[src/rtl/sd_dat_responder_pkg.sv]
// Shared constants, state encoding and CRC16 step for the SD DAT[3:0] card-side responder.
package sd_dat_responder_pkg;

  localparam logic [15:0] CRC16_POLY = 16'h1021;   // x^16 + x^12 + x^5 + 1
  localparam logic [3:0]  START_NIB  = 4'h0;
  localparam logic [3:0]  END_NIB    = 4'hF;
  localparam logic [3:0]  IDLE_NIB   = 4'hF;
  localparam logic [3:0]  BUSY_NIB   = 4'b1110;
  localparam logic [2:0]  TOKEN_PASS = 3'b010;
  localparam logic [2:0]  TOKEN_FAIL = 3'b101;

  typedef enum logic [3:0] {
    S_IDLE,
    S_RX_WAIT,
    S_RX_DATA,
    S_RX_CRC,
    S_RX_END,
    S_ST_GAP,
    S_ST_TOKEN,
    S_BUSY,
    S_TX_WAIT,
    S_TX_START,
    S_TX_DATA,
    S_TX_CRC,
    S_TX_END,
    S_DONE
  } state_t;

  // Full status frame on DAT0, sent MSB first: start 0, three status bits, end 1.
  function automatic logic [4:0] status_token(input logic fail);
    return {1'b0, (fail ? TOKEN_FAIL : TOKEN_PASS), 1'b1};
  endfunction

  function automatic logic [15:0] crc16_next(input logic [15:0] crc, input logic din);
    logic fb;
    fb = din ^ crc[15];
    return {crc[14:0], 1'b0} ^ (fb ? CRC16_POLY : 16'h0000);
  endfunction

endpackage

[src/rtl/sd_dat_responder_crc16.sv]
// Serial one-bit CRC16 for a single DAT line; clear has priority over enable.
module sd_crc16
  import sd_dat_responder_pkg::*;
(
  input  logic        clk,
  input  logic        rst,
  input  logic        clr,
  input  logic        en,
  input  logic        din,
  output logic [15:0] crc
);

  always_ff @(posedge clk or posedge rst) begin
    if (rst) begin
      crc <= '0;
    end else if (clr) begin
      crc <= '0;
    end else if (en) begin
      crc <= crc16_next(crc, din);
    end
  end

endmodule

[src/rtl/sd_dat_responder.sv]
// Card-side SD DAT[3:0] responder: receives host write blocks with CRC status/busy reply,
// and transmits read blocks from an external synchronous nibble buffer.
module sd_dat_responder
  import sd_dat_responder_pkg::*;
#(
  parameter int BLOCK_NIBBLES = 1024,
  parameter int ADDR_W        = 10,
  parameter int NAC_CYCLES    = 2,
  parameter int BUSY_CYCLES   = 8
) (
  input  logic              iclk,
  input  logic              irst,
  input  logic [3:0]        idata_sd,
  output logic [3:0]        odata_sd,
  output logic              ooe,
  input  logic              istart_recv,
  input  logic              istart_send,
  output logic [ADDR_W-1:0] oaddr,
  output logic [3:0]        owdata,
  output logic              owrite_en,
  input  logic [3:0]        irdata,
  output logic              ocrc_fail,
  output logic              odone,
  output state_t            dbg_state
);

  localparam logic [ADDR_W-1:0] CNT_ONE   = ADDR_W'(1);
  localparam logic [ADDR_W-1:0] LAST_NIB  = ADDR_W'(BLOCK_NIBBLES - 1);
  localparam logic [ADDR_W-1:0] NAC_LAST  = ADDR_W'(NAC_CYCLES - 1);
  localparam logic [ADDR_W-1:0] BUSY_LAST = ADDR_W'(BUSY_CYCLES - 1);
  localparam logic [ADDR_W-1:0] CRC_LAST  = ADDR_W'(15);
  localparam logic [ADDR_W-1:0] GAP_LAST  = ADDR_W'(1);
  localparam logic [ADDR_W-1:0] TOK_LAST  = ADDR_W'(4);

  state_t            state;
  logic [ADDR_W-1:0] cnt;
  logic              crc_err;
  logic              crc_clr;
  logic              crc_en;
  logic [3:0]        crc_din;
  logic [3:0][15:0]  crc_q;
  logic [3:0]        crc_bit_idx;
  logic [3:0]        crc_nib;
  logic [4:0]        tok;

  assign dbg_state = state;
  assign tok       = status_token(ocrc_fail);

  for (genvar l = 0; l < 4; l++) begin : g_crc
    sd_crc16 u_crc (
      .clk (iclk),
      .rst (irst),
      .clr (crc_clr),
      .en  (crc_en),
      .din (crc_din[l]),
      .crc (crc_q[l])
    );
  end

  // RX feeds the bus nibble; TX feeds the RAM nibble on the edge it is registered onto the bus.
  always_comb begin
    crc_clr = (state == S_IDLE);
    crc_en  = 1'b0;
    crc_din = idata_sd;
    case (state)
      S_RX_DATA:  crc_en = 1'b1;
      S_TX_START: begin
        crc_en  = 1'b1;
        crc_din = irdata;
      end
      S_TX_DATA: begin
        crc_en  = (cnt != LAST_NIB);
        crc_din = irdata;
      end
      default: ;
    endcase
  end

  // RX compares the bit on the bus now; TX loads the bit for the next bus cycle.
  always_comb begin
    crc_bit_idx = 4'd15;
    if (state == S_RX_CRC) begin
      crc_bit_idx = 4'd15 - cnt[3:0];
    end else if (state == S_TX_CRC) begin
      crc_bit_idx = 4'd14 - cnt[3:0];
    end
    crc_nib = '0;
    for (int l = 0; l < 4; l++) begin
      crc_nib[l] = crc_q[l][crc_bit_idx];
    end
  end

  always_ff @(posedge iclk or posedge irst) begin
    if (irst) begin
      state     <= S_IDLE;
      cnt       <= '0;
      crc_err   <= 1'b0;
      odata_sd  <= IDLE_NIB;
      ooe       <= 1'b0;
      oaddr     <= '0;
      owdata    <= '0;
      owrite_en <= 1'b0;
      ocrc_fail <= 1'b0;
      odone     <= 1'b0;
    end else begin
      odone     <= 1'b0;
      owrite_en <= 1'b0;
      case (state)
        S_IDLE: begin
          if (istart_recv) begin
            state     <= S_RX_WAIT;
            ocrc_fail <= 1'b0;
          end else if (istart_send) begin
            state <= S_TX_WAIT;
            cnt   <= '0;
            oaddr <= '0;
          end
        end
        S_RX_WAIT: begin
          if (idata_sd == START_NIB) begin
            state   <= S_RX_DATA;
            cnt     <= '0;
            crc_err <= 1'b0;
          end
        end
        S_RX_DATA: begin
          owrite_en <= 1'b1;
          oaddr     <= cnt;
          owdata    <= idata_sd;
          if (cnt == LAST_NIB) begin
            state <= S_RX_CRC;
            cnt   <= '0;
          end else begin
            cnt <= cnt + CNT_ONE;
          end
        end
        S_RX_CRC: begin
          crc_err <= crc_err | (idata_sd != crc_nib);
          if (cnt == CRC_LAST) begin
            state <= S_RX_END;
          end else begin
            cnt <= cnt + CNT_ONE;
          end
        end
        S_RX_END: begin
          ocrc_fail <= crc_err | (idata_sd != END_NIB);
          state     <= S_ST_GAP;
          cnt       <= '0;
        end
        S_ST_GAP: begin
          if (cnt == GAP_LAST) begin
            state    <= S_ST_TOKEN;
            cnt      <= '0;
            ooe      <= 1'b1;
            odata_sd <= {3'b111, tok[4]};
          end else begin
            cnt <= cnt + CNT_ONE;
          end
        end
        S_ST_TOKEN: begin
          if (cnt == TOK_LAST) begin
            state    <= S_BUSY;
            cnt      <= '0;
            odata_sd <= BUSY_NIB;
          end else begin
            cnt      <= cnt + CNT_ONE;
            odata_sd <= {3'b111, tok[3'd3 - cnt[2:0]]};
          end
        end
        S_BUSY: begin
          if (cnt == BUSY_LAST) begin
            state    <= S_DONE;
            ooe      <= 1'b0;
            odata_sd <= IDLE_NIB;
            odone    <= 1'b1;
          end else begin
            cnt <= cnt + CNT_ONE;
          end
        end
        S_TX_WAIT: begin
          if (cnt == NAC_LAST) begin
            state    <= S_TX_START;
            ooe      <= 1'b1;
            odata_sd <= START_NIB;
            oaddr    <= CNT_ONE;
          end else begin
            cnt <= cnt + CNT_ONE;
          end
        end
        S_TX_START: begin
          state    <= S_TX_DATA;
          cnt      <= '0;
          odata_sd <= irdata;
          oaddr    <= oaddr + CNT_ONE;
        end
        S_TX_DATA: begin
          if (cnt == LAST_NIB) begin
            state    <= S_TX_CRC;
            cnt      <= '0;
            odata_sd <= crc_nib;
          end else begin
            cnt      <= cnt + CNT_ONE;
            odata_sd <= irdata;
            if (oaddr != LAST_NIB) begin
              oaddr <= oaddr + CNT_ONE;
            end
          end
        end
        S_TX_CRC: begin
          if (cnt == CRC_LAST) begin
            state    <= S_TX_END;
            odata_sd <= END_NIB;
          end else begin
            cnt      <= cnt + CNT_ONE;
            odata_sd <= crc_nib;
          end
        end
        S_TX_END: begin
          state    <= S_DONE;
          ooe      <= 1'b0;
          odata_sd <= IDLE_NIB;
          odone    <= 1'b1;
        end
        S_DONE:  state <= S_IDLE;
        default: state <= S_IDLE;
      endcase
    end
  end

endmodule

[config.mk]
export PLATFORM = ihp-sg13g2
export DESIGN_NAME = sd_dat_responder
export DESIGN_NICKNAME = d
export VERILOG_FILES = /design/src/rtl/sd_dat_responder_pkg.sv /design/src/rtl/sd_dat_responder_crc16.sv /design/src/rtl/sd_dat_responder.sv
export SDC_FILE = /design/constraint.sdc
export NUM_CORES = 1
export LEC_CHECK = 0
export BUFFER_PORTS_ARGS = -buffer_cell sg13g2_buf_4
export CAP_MARGIN = 10
export CORE_MARGIN = 22
export CORE_UTILIZATION = 56
export DETAILED_ROUTE_END_ITERATION = 16
export GPL_ROUTABILITY_DRIVEN = 0
export PLACE_DENSITY_LB_ADDON = 0.15
export SYNTH_ARGS = -nofsm -noshare
export SYNTH_HDL_FRONTEND = slang
export SYNTH_SLANG_ARGS = --single-unit
export TNS_END_PERCENT = 20
[constraint.sdc]
create_clock -name iclk -period 2.75 [get_ports iclk]
set_input_delay 0.825 -clock iclk [delete_from_list [all_inputs] [get_ports iclk]]
set_output_delay 0.825 -clock iclk [all_outputs]
set_load 0.01 [all_outputs]
==> results of run 1 <==
==> routing by layer <==
metal | track usage, % | up-vias | share of wire (%)
Metal4 | 0.502 | 8 | 5.7
Metal3 | 12.9 | 223 | 41
Metal1 | - | 3043 | -
Metal2 | 23.9 | 2855 | 53
Metal5 | 0 | - | 0.14
==> cells in the final DEF (no fill, tap or decap), types with 23 or more instances in the layout <==
master,netlist,routed
nand2_1,156,156
o21ai_1,132,132
dfrbpq_1,101,101
buf_1,40,86
nor2_1,49,49
nor3_1,39,39
buf_4,13,38
inv_1,24,34
nor4_1,24,24
mux2_1,23,23
==> stage by stage <==
| stage | worst slack (ps) | hold slack [ps] | cells | utilization [%] |
|---|---|---|---|---|
| after floorplan | 834 | 262 | 812 | - |
| after global placement | 586 | 284 | 870 | 60.4 |
| after detailed placement | 544 | 284 | 870 | 60.4 |
| after CTS | 579 | 294 | 898 | 64.4 |
| after global routing | 392 | 310 | 898 | 64.4 |
| final | 514 | 293 | 898 | 64.4 |
==> power by group through the flow <==
stage | combinational [uW] | sequential [uW] | clock [uW]
after floorplan | 495 | 2800 | 0
after global placement | 602 | 2910 | 0
after detailed placement | 630 | 2920 | 0
after CTS | 638 | 2900 | 1350
after global routing | 721 | 2950 | 1410
final | 634 | 2900 | 1330
==> kinds of logic after synthesis <==
family	count (synthesis)
AO/OA/AOI/OAI	190
XOR/XNOR	19
buffers and inverters	95
flip-flops	101
multiplexers	23
AND/OR/NAND/NOR	384
==> sequential cells by signal (all words and copies together) (netlist names) <==
signal,count
cnt,10
crc_err,1
dbg_state,4
g_crc.u_crc.crc,64
oaddr,10
ocrc_fail,1
odata_sd,4
odone,1
ooe,1
owdata,4
owrite_en,1
==> layout make-up <==
type	instances	area, sq um
clock buffer	17	749
clock inverter	11	59.9
fill	1026	7170
inverter	24	132
multi-input combinational	616	5840
sequential	101	4950
timing repair buffer	129	1240
==> worst min-delay path by stage <==
stage | end | depth (start not counted) | from | slack, ps
2_1_floorplan | odata_sd[1] | 2 | odata_sd[1] | 260
3_3_place_gp | odata_sd[3] | 2 | odata_sd[3] | 280
3_5_place_dp | odata_sd[3] | 2 | odata_sd[3] | 280
4_1_cts | odata_sd[3] | 2 | odata_sd[3] | 290
5_1_grt | odata_sd[2] | 2 | odata_sd[2] | 310
6_report | odata_sd[3] | 2 | odata_sd[3] | 290
==> Yosys cell counts (all sizes together) <==
cell type,instances
a221oi,4
and2,18
nand3,19
nand2,157
nor4,25
and4,5
nor2,49
a22oi,14
nor3,40
nand4,12
xor2,5
nand3b,4
or3,2
dfrbpq,101
or2,13
o21ai,132
nor2b,12
buf,71
inv,24
nand2b,15
a21oi,21
or4,8
a21o,19
xnor2,14
mux2,23
and3,5
==> worst max-delay path, cell delays in order, from the launching register on <==
cell and delay (ps):
dfrbpq_1 260, and4_1 270, and4_1 260, nand4_1 270
a21oi_1 160, o21ai_1 100, nand2_1 190, buf_8 150
buf_1 140, buf_1 180, nand2_1 80, o21ai_1 40
==> impl_metrics.env, run 1 <==
export IMPL_post_cts_setup_buffers=0
export IMPL_slew_headroom_pct=82.7
export IMPL_clkSlewWorstSetupHoldPaths_ps=30
export IMPL_critPathCaptureType="flop"
export IMPL_combinationalPowerShare_pct=13.1
export IMPL_tns_ps=0
export IMPL_drt_iter0_drc=460
export IMPL_outcome="complete, but fails checks"
export IMPL_rr_endpoint="g_crc[2].u_crc.crc[15]"
export IMPL_chipHeight_um=188
export IMPL_cts_resized=0
export IMPL_syn_area_sq_um=11600
export IMPL_grt_pass1_wl_mm=37.9
export IMPL_clk_path_buf_depth=2
export IMPL_fin_crit_ps=2240
export IMPL_syn2layout_area_growth_pct=11.4
export IMPL_synth_yosys_warnings=1
export IMPL_cp_required_ps=2920
export IMPL_r2r_start="cnt[1]"
export IMPL_clockRootBuffer="buf_8"
export IMPL_crit_end="g_crc[2].u_crc.crc[15]"
export IMPL_grt_pass1_vias=5816
export IMPL_clk_latency_ps=300
export IMPL_n_antenna_cell=0
export IMPL_start_kind="flop"
export IMPL_synth_nets=824
export IMPL_row_count=37
export IMPL_drv_fanout=1
export IMPL_cp_startpoint="cnt[1]"
export IMPL_power_density_nw_per_um2=374
export IMPL_ant_nets=0
export IMPL_cts_sinks=101
export IMPL_numCtsBuffers=17
export IMPL_dr_pass1_iters=5
export IMPL_htree_levels=4
export IMPL_taps=0
export IMPL_syn_area_per_cell_sq_um=14.3
export IMPL_netlist_instances=812
export IMPL_synth_largest_area_cell="dfrbpq_1"
export IMPL_finalInstanceArea_sq_um=13000
export IMPL_tightest_slew_ps=434
export IMPL_synthSimpleGateAreaFrac_pct=28.4
export IMPL_antenna_found_initial=0
export IMPL_core_area_sq_um=20100
export IMPL_maxCapViolCount=0
export IMPL_drive_above_1_share_pct=7.13
export IMPL_ys_seq_area_share_pct=42.5
export IMPL_io_buffers=37
export IMPL_wl_metal2_mm=12.6
export IMPL_route_detailed_wl_per_inst_um=26.5
export IMPL_p_total_uw=4860
export IMPL_rsz0062_at_grt="no"
export IMPL_via_per_inst=6.83
export IMPL_vias=6129
export IMPL_dr_wl_metal3_mm=9.78
export IMPL_pwr_share_seq_pct=59.7
export IMPL_hold_violations=0
export IMPL_hold_class="flop to flop"
export IMPL_finalSetupViolations=0
export IMPL_cts_tree="built"
export IMPL_synth_top_area_share_pct=42.5
export IMPL_synthMuxAreaShare_pct=3.58
export IMPL_cp_max_fo=8
export IMPL_p_leak_uw=0.527
export IMPL_ir_drop_mv=9.46
export IMPL_hpwl_mm=18.4
export IMPL_synth_compound_gate_area_share_pct=15.8
export IMPL_synth_seq_cells=101
export IMPL_synth_comb_area_leader="simple AND/OR/NAND/NOR gates"
export IMPL_die_w_um=188
export IMPL_violations="fanout limit"
export IMPL_r2r_cells=11
export IMPL_max_freq_mhz=447
export IMPL_start_util_pct=57.8
export IMPL_grt_max_degree=17
export IMPL_finalCritPeriodShare_pct=81.3
export IMPL_finalWirelength_mm=23.8
export IMPL_internal_power_uw=3820
export IMPL_nets=901
export IMPL_swShare_pct=21.4
export IMPL_cp_data_arrival_time_ps=2400
export IMPL_grt_usage_pct=9.00
export IMPL_gr_total_overflow=0
export IMPL_clockPowerShare_pct=27.3
export IMPL_drc=0
export IMPL_r2r_slack_ps=510
export IMPL_critPathKind="flop to flop"
export IMPL_yosysUniqueCellTypes=33
export IMPL_synth_xor_area_share_pct=2.37
export IMPL_io_pins=38
export IMPL_hold_buffers=0
export IMPL_slew_viol_final=0
export IMPL_switching_power_uw=1040
export IMPL_dieArea_sq_um=35400
export IMPL_fin_skew_ps=10.8
export IMPL_place_area_sq_um=12200
export IMPL_wl_metal4_mm=1.36
export IMPL_synth_area_top_cells="dfrbpq_1 42%, o21ai_1 10%, nand2_1 9.7%"
Note: power is estimated with default switching activity, not from simulation.
==> run 2, diff against run 1 <==
--- a/config.mk
+++ b/config.mk
@@ -8,7 +8,7 @@
 export BUFFER_PORTS_ARGS = -buffer_cell sg13g2_buf_4
 export CAP_MARGIN = 10
 export CORE_MARGIN = 22
-export CORE_UTILIZATION = 56
+export CORE_UTILIZATION = 62
 export DETAILED_ROUTE_END_ITERATION = 16
 export GPL_ROUTABILITY_DRIVEN = 0
 export PLACE_DENSITY_LB_ADDON = 0.15
==> constraint.sdc (replaced) <==
create_clock -name iclk -period 2.1 [get_ports iclk]
set_input_delay 0.63 -clock iclk [delete_from_list [all_inputs] [get_ports iclk]]
set_output_delay 0.63 -clock iclk [all_outputs]
set_load 0.01 [all_outputs]
==> run 2 against run 1 <==
The flow still finishes with violations (fanout limit). Sequential power grew 30%. Hold slack lost 1.0 ps. Final area shrank 0.74%. Global-route usage grew 1.2 points. Non-clock buffer count grew 25. Sequential cell count is the same. Largest power group unchanged.
==> impl_metrics.env, run 2 (same netlist as run 1, synthesis figures left out) <==
export IMPL_drive_above_1_share_pct=8.99
export IMPL_maxCapViolCount=0
export IMPL_route_detailed_wl_per_inst_um=26.6
export IMPL_clk_latency_ps=350
export IMPL_tightest_slew_ps=418
export IMPL_drt_iter0_drc=459
export IMPL_drv_fanout=1
export IMPL_hold_class="flop to flop"
export IMPL_power_density_nw_per_um2=445
export IMPL_post_route_util_pct=69.1
export IMPL_register_area_sq_um=4950
export IMPL_chipHeight_um=181
export IMPL_drc=0
export IMPL_path_depth=4
export IMPL_critPathKind="flop to output port"
export IMPL_fillers=919
export IMPL_r2r_start="cnt[3]"
export IMPL_clk_path_buf_depth=2
export IMPL_clkSlewWorstSetupHoldPaths_ps=40
export IMPL_critPathMaxStageDelay_ps=230
export IMPL_io_pins=38
export IMPL_syn2layout_area_growth_pct=10.6
export IMPL_critPathCaptureType="output port"
export IMPL_crit_buf_inv=4
export IMPL_start_kind="flop"
export IMPL_worst_path_most_repeated_cell="buf_1"
export IMPL_place_area_sq_um=12400
export IMPL_via_per_inst=6.94
export IMPL_n_antenna_cell=0
export IMPL_rr_endpoint="g_crc[2].u_crc.crc[2]"
export IMPL_cp_max_fo=8
export IMPL_regMostFlops="g_crc.u_crc.crc"
export IMPL_r2r_cells=10
export IMPL_hold_start="odata_sd[1]"
export IMPL_crit_chain="buf_1, buf_1, buf_1, buf_4"
export IMPL_ant_nets=0
export IMPL_gr_total_overflow=0
export IMPL_finalWirelength_mm=24.6
export IMPL_multi_input_area_sq_um=5860
export IMPL_crit_family="buffers and inverters"
export IMPL_slowest_stage="dfrbpq_1"
export IMPL_dieArea_sq_um=32800
export IMPL_start_util_pct=62.5
export IMPL_p_leak_uw=0.432
export IMPL_finalSetupViolations=0
export IMPL_numCtsBuffers=17
export IMPL_violations="fanout limit"
export IMPL_io_buffers=37
export IMPL_antenna_found_initial=0
export IMPL_layout_commonest_cell="nand2_1"
export IMPL_slew_viol_final=0
export IMPL_grt_pass1_vias=6000
export IMPL_cts_tree="built"
export IMPL_outcome="complete, but fails checks"
export IMPL_r2r_slack_ps=180
export IMPL_die_w_um=181
export IMPL_slew_headroom_pct=83.3
export IMPL_taps=0
export IMPL_max_freq_mhz=511
export IMPL_finalCritPeriodShare_pct=93.2
export IMPL_fin_crit_ps=1960
export IMPL_dr_pass1_iters=4
export IMPL_core_area_sq_um=18600
export IMPL_cp_startpoint="dbg_state[3]"
export IMPL_rsz0062_at_grt="no"
export IMPL_tns_ps=0
export IMPL_crit_end="dbg_state[3]"
export IMPL_ir_drop_mv=5.91
export IMPL_vias=6405
export IMPL_htree_levels=4
export IMPL_largest_reg_flops=64
export IMPL_grt_usage_pct=10.2
export IMPL_cp_data_arrival_time_ps=1330
export IMPL_largestRegisters="g_crc.u_crc.crc (64), cnt (10), oaddr (10)"
export IMPL_grt_max_degree=17
export IMPL_cts_sinks=101
export IMPL_grt_pass1_wl_mm=39.3
export IMPL_row_count=36
export IMPL_finalInstanceArea_sq_um=12900
export IMPL_fin_skew_ps=5.06
export IMPL_cp_required_ps=1470
export IMPL_nets=926
export IMPL_final_cell_mix="155 x nand2_1, 132 x o21ai_1, 101 x dfrbpq_1"
export IMPL_hold_violations=0
export IMPL_hpwl_mm=19.2
export IMPL_clockRootBuffer="buf_4"
run 2: cell count changes in the layout (fill, tap and decap cells not counted):
| cell | change |
|---|---|
| a21oi_1 | -1 |
| buf_1 | +9 |
| buf_2 | +13 |
| buf_4 | +2 |
| nand2_1 | -1 |
| a21oi_2 | +1 |
| buf_16 | -16 |
| nor3_2 | +1 |
| nand2_2 | +1 |
| buf_8 | +17 |
| nor3_1 | -1 |
run 2: layout make-up:
| class | count | share of cell area [%] |
|---|---|---|
| Multi-Input combinational cell | 616 | 45.5 |
| Sequential cell | 101 | 38.4 |
| Timing Repair Buffer | 154 | 11.5 |
| Clock buffer | 17 | 3.04 |
| Inverter | 24 | 1.03 |
| Clock inverter | 11 | 0.465 |
run 2: layer usage:
metal / up-vias / routed length (um) / global-route usage, %
Metal5: - / 25 / 0
Metal4: 6 / 2050 / 0.233
Metal3: 383 / 10300 / 14.8
Metal2: 2926 / 12200 / 27.1
Metal1: 3090 / - / -
run 2: power breakdown:
group	internal [uW]	switching, uW	total, uW
Combinational	433	414	848
Sequential	3410	371	3780
Clock	593	501	1090
run 2: repair_timing:
item	in CTS	in global routing
setup buffers	0	0
setup endpoints to repair	0	9
endpoints found under the hold margin	0	0
hold buffers	0	0
gates resized for setup	0	3
run 2: how the worst min path moves through the flow:
stage | to | slack, ps | depth (start not counted)
finish | odata_sd[1] | 290 | 2
global route | odata_sd[1] | 310 | 2
CTS | odata_sd[1] | 290 | 2
detailed placement | odata_sd[1] | 280 | 2
global placement | odata_sd[2] | 280 | 2
floorplan | odata_sd[1] | 260 | 2
run 2: worst reg2reg max path, stage delays in order, from the launching register on:
cell and delay [ps]:
dfrbpq_1 290, and4_1 230, and4_1 240, nand4_1 200, a21oi_1 140, o21ai_1 90, nand2_2 140, buf_1 150
buf_1 180, nand2_1 90, o21ai_1 50
run 2: per-stage QoR:
| step | power, uW | instances | setup slack [ps] | hold WS (ps) |
|---|---|---|---|---|
| floorplan | 4320 | 812 | 379 | 262 |
| global placement | 4590 | 895 | 170 | 279 |
| detailed placement | 4650 | 895 | 127 | 278 |
| CTS | 5730 | 923 | 119 | 289 |
| global route | 5980 | 923 | 40.7 | 313 |
| finish | 5720 | 923 | 142 | 292 |
==> run 3, diff against run 2 <==
==> constraint.sdc (replaced) <==
create_clock -name iclk -period 2.1 [get_ports iclk]
set_input_delay 0.315 -clock iclk [delete_from_list [all_inputs] [get_ports iclk]]
set_output_delay 0.315 -clock iclk [all_outputs]
set_load 0.01 [all_outputs]
==> run 3 against run 2 <==
The flow still finishes with violations (fanout limit). Sequential cell count unchanged. Via count shrank 0.97%. Combinational power is 2.7% lower. Final cell count shrank 0.87%. Clock-buffer cell count is the same. Final area decreased by 0.56%. Critical path type is now flop to flop.
==> impl_metrics.env, run 3 (same netlist as run 1, synthesis figures left out) <==
export IMPL_tns_ps=0
export IMPL_critPathKind="flop to flop"
export IMPL_critPathMaxStageDelay_ps=300
export IMPL_r2r_cells=10
export IMPL_dieArea_sq_um=32800
export IMPL_grt_usage_pct=9.99
export IMPL_core_area_sq_um=18600
export IMPL_die_w_um=181
export IMPL_place_area_sq_um=12300
export IMPL_hold_class="input pin to flop"
export IMPL_cp_required_ps=2330
export IMPL_hold_end="owdata[3]"
export IMPL_ant_nets=0
export IMPL_fin_skew_ps=12.2
export IMPL_finalWirelength_mm=24.5
export IMPL_rsz0062_at_grt="no"
export IMPL_layout_commonest_cell="nand2_1"
export IMPL_io_pins=38
export IMPL_pre_cts_slack_ps=145
export IMPL_drt_iter0_drc=486
export IMPL_power_density_nw_per_um2=447
export IMPL_grt_pass1_wl_mm=38.6
export IMPL_grt_pass1_vias=5976
export IMPL_r2r_start="cnt[0]"
export IMPL_antenna_found_initial=0
export IMPL_violations="fanout limit"
export IMPL_finalCritPeriodShare_pct=93.8
export IMPL_start_util_pct=62.5
export IMPL_numCtsBuffers=17
export IMPL_clk_latency_ps=350
export IMPL_cp_data_arrival_time_ps=2200
export IMPL_final_cell_mix="156 x nand2_1, 132 x o21ai_1, 101 x dfrbpq_1"
export IMPL_clkSlewWorstSetupHoldPaths_ps=40
export IMPL_dr_pass1_iters=5
export IMPL_via_per_inst=6.93
export IMPL_tightest_slew_ps=379
export IMPL_maxCapViolCount=0
export IMPL_drv_fanout=1
export IMPL_crit_chain="buf_1, nor2b_1, nand4_1, o21ai_1, nand2_1, o21ai_1, nand3_1, buf_2, o21ai_1, o21ai_1"
export IMPL_io_buffers=37
export IMPL_hold_start="idata_sd[3]"
export IMPL_finalInstanceArea_sq_um=12800
export IMPL_syn2layout_area_growth_pct=9.93
export IMPL_largest_reg_flops=64
export IMPL_cts_sinks=101
export IMPL_row_count=36
export IMPL_r2r_slack_ps=130
export IMPL_setup_slack_ps=130
export IMPL_regMostFlops="g_crc.u_crc.crc"
export IMPL_rr_endpoint="oaddr[4]"
export IMPL_drive_above_1_share_pct=7.98
export IMPL_largestRegisters="g_crc.u_crc.crc (64), cnt (10), oaddr (10)"
export IMPL_cts_tree="built"
export IMPL_drc=0
export IMPL_htree_levels=4
export IMPL_p_total_uw=5720
export IMPL_slew_viol_final=0
export IMPL_hold_violations=0
export IMPL_fin_crit_ps=1970
export IMPL_hpwl_mm=18.9
export IMPL_slew_headroom_pct=84.9
export IMPL_clk_path_buf_depth=2
export IMPL_chipHeight_um=181
export IMPL_n_antenna_cell=0
export IMPL_finalSetupViolations=0
export IMPL_taps=0
export IMPL_gr_total_overflow=0
export IMPL_ir_drop_mv=7.48
export IMPL_max_freq_mhz=508
export IMPL_nets=918
export IMPL_cp_max_fo=8
export IMPL_fillers=938
export IMPL_grt_max_degree=17
export IMPL_route_detailed_wl_per_inst_um=26.7
export IMPL_whs_path_depth=2
export IMPL_vias=6343
export IMPL_critPathCaptureType="flop"
export IMPL_slowest_stage="nand3_1"
export IMPL_outcome="complete, but fails checks"
export IMPL_worst_path_most_repeated_cell="o21ai_1"
export IMPL_clockRootBuffer="buf_4"
export IMPL_hold_buffers=0
export IMPL_p_leak_uw=0.431
export IMPL_start_kind="flop"
export IMPL_cp_startpoint="cnt[0]"
-- run 3: area by class of cell --
type	instances	area (sq um)	share of cell area [%]
Inverter	24	132	1.03
Multi-Input combinational cell	616	5860	45.7
Clock inverter	11	59.9	0.468
Clock buffer	17	392	3.06
Sequential cell	101	4950	38.7
Timing Repair Buffer	146	1410	11.0
-- run 3: worst max-delay path by stage --
stage                                  end  slack, ps  cells after the start
floorplan           g_crc[0].u_crc.crc[10]        440                     12
global placement    g_crc[3].u_crc.crc[15]        210                     11
detailed placement                 crc_err        150                     10
CTS                                crc_err        140                     10
global route                      oaddr[4]         20                     10
finish                            oaddr[4]        130                     10
-- run 3: worst max-delay path, delay by kind of cell (launching register included) --
family                 cells  cell delay, ps
AOI/OAI and AO/OA          4             420
DFF                        1             270
and+or+nand+nor            4             790
buffers and inverters      2             380
-- run 3: through the flow --
stage	cells	hold slack [ps]	util (%)
floorplan	812	262	-
global placement	887	279	66.3
detailed placement	887	278	66.3
CTS	915	169	68.7
global route	915	135	68.8
finish	915	181	68.8
-- run 3: timing repair --
action,CTS,global route
endpoints found under the setup margin,0,2
resized for setup,0,2
setup buffers,0,0
-- run 3: metal layers --
metal	routed length [um]	track usage [%]
Metal5	75	0
Metal4	2320	0.850
Metal3	9970	14.1
Metal2	12100	26.7
-- run 3: report_power, final --
group	internal (uW)	switching, uW
combinational	429	396
clock	592	488
sequential	3410	402
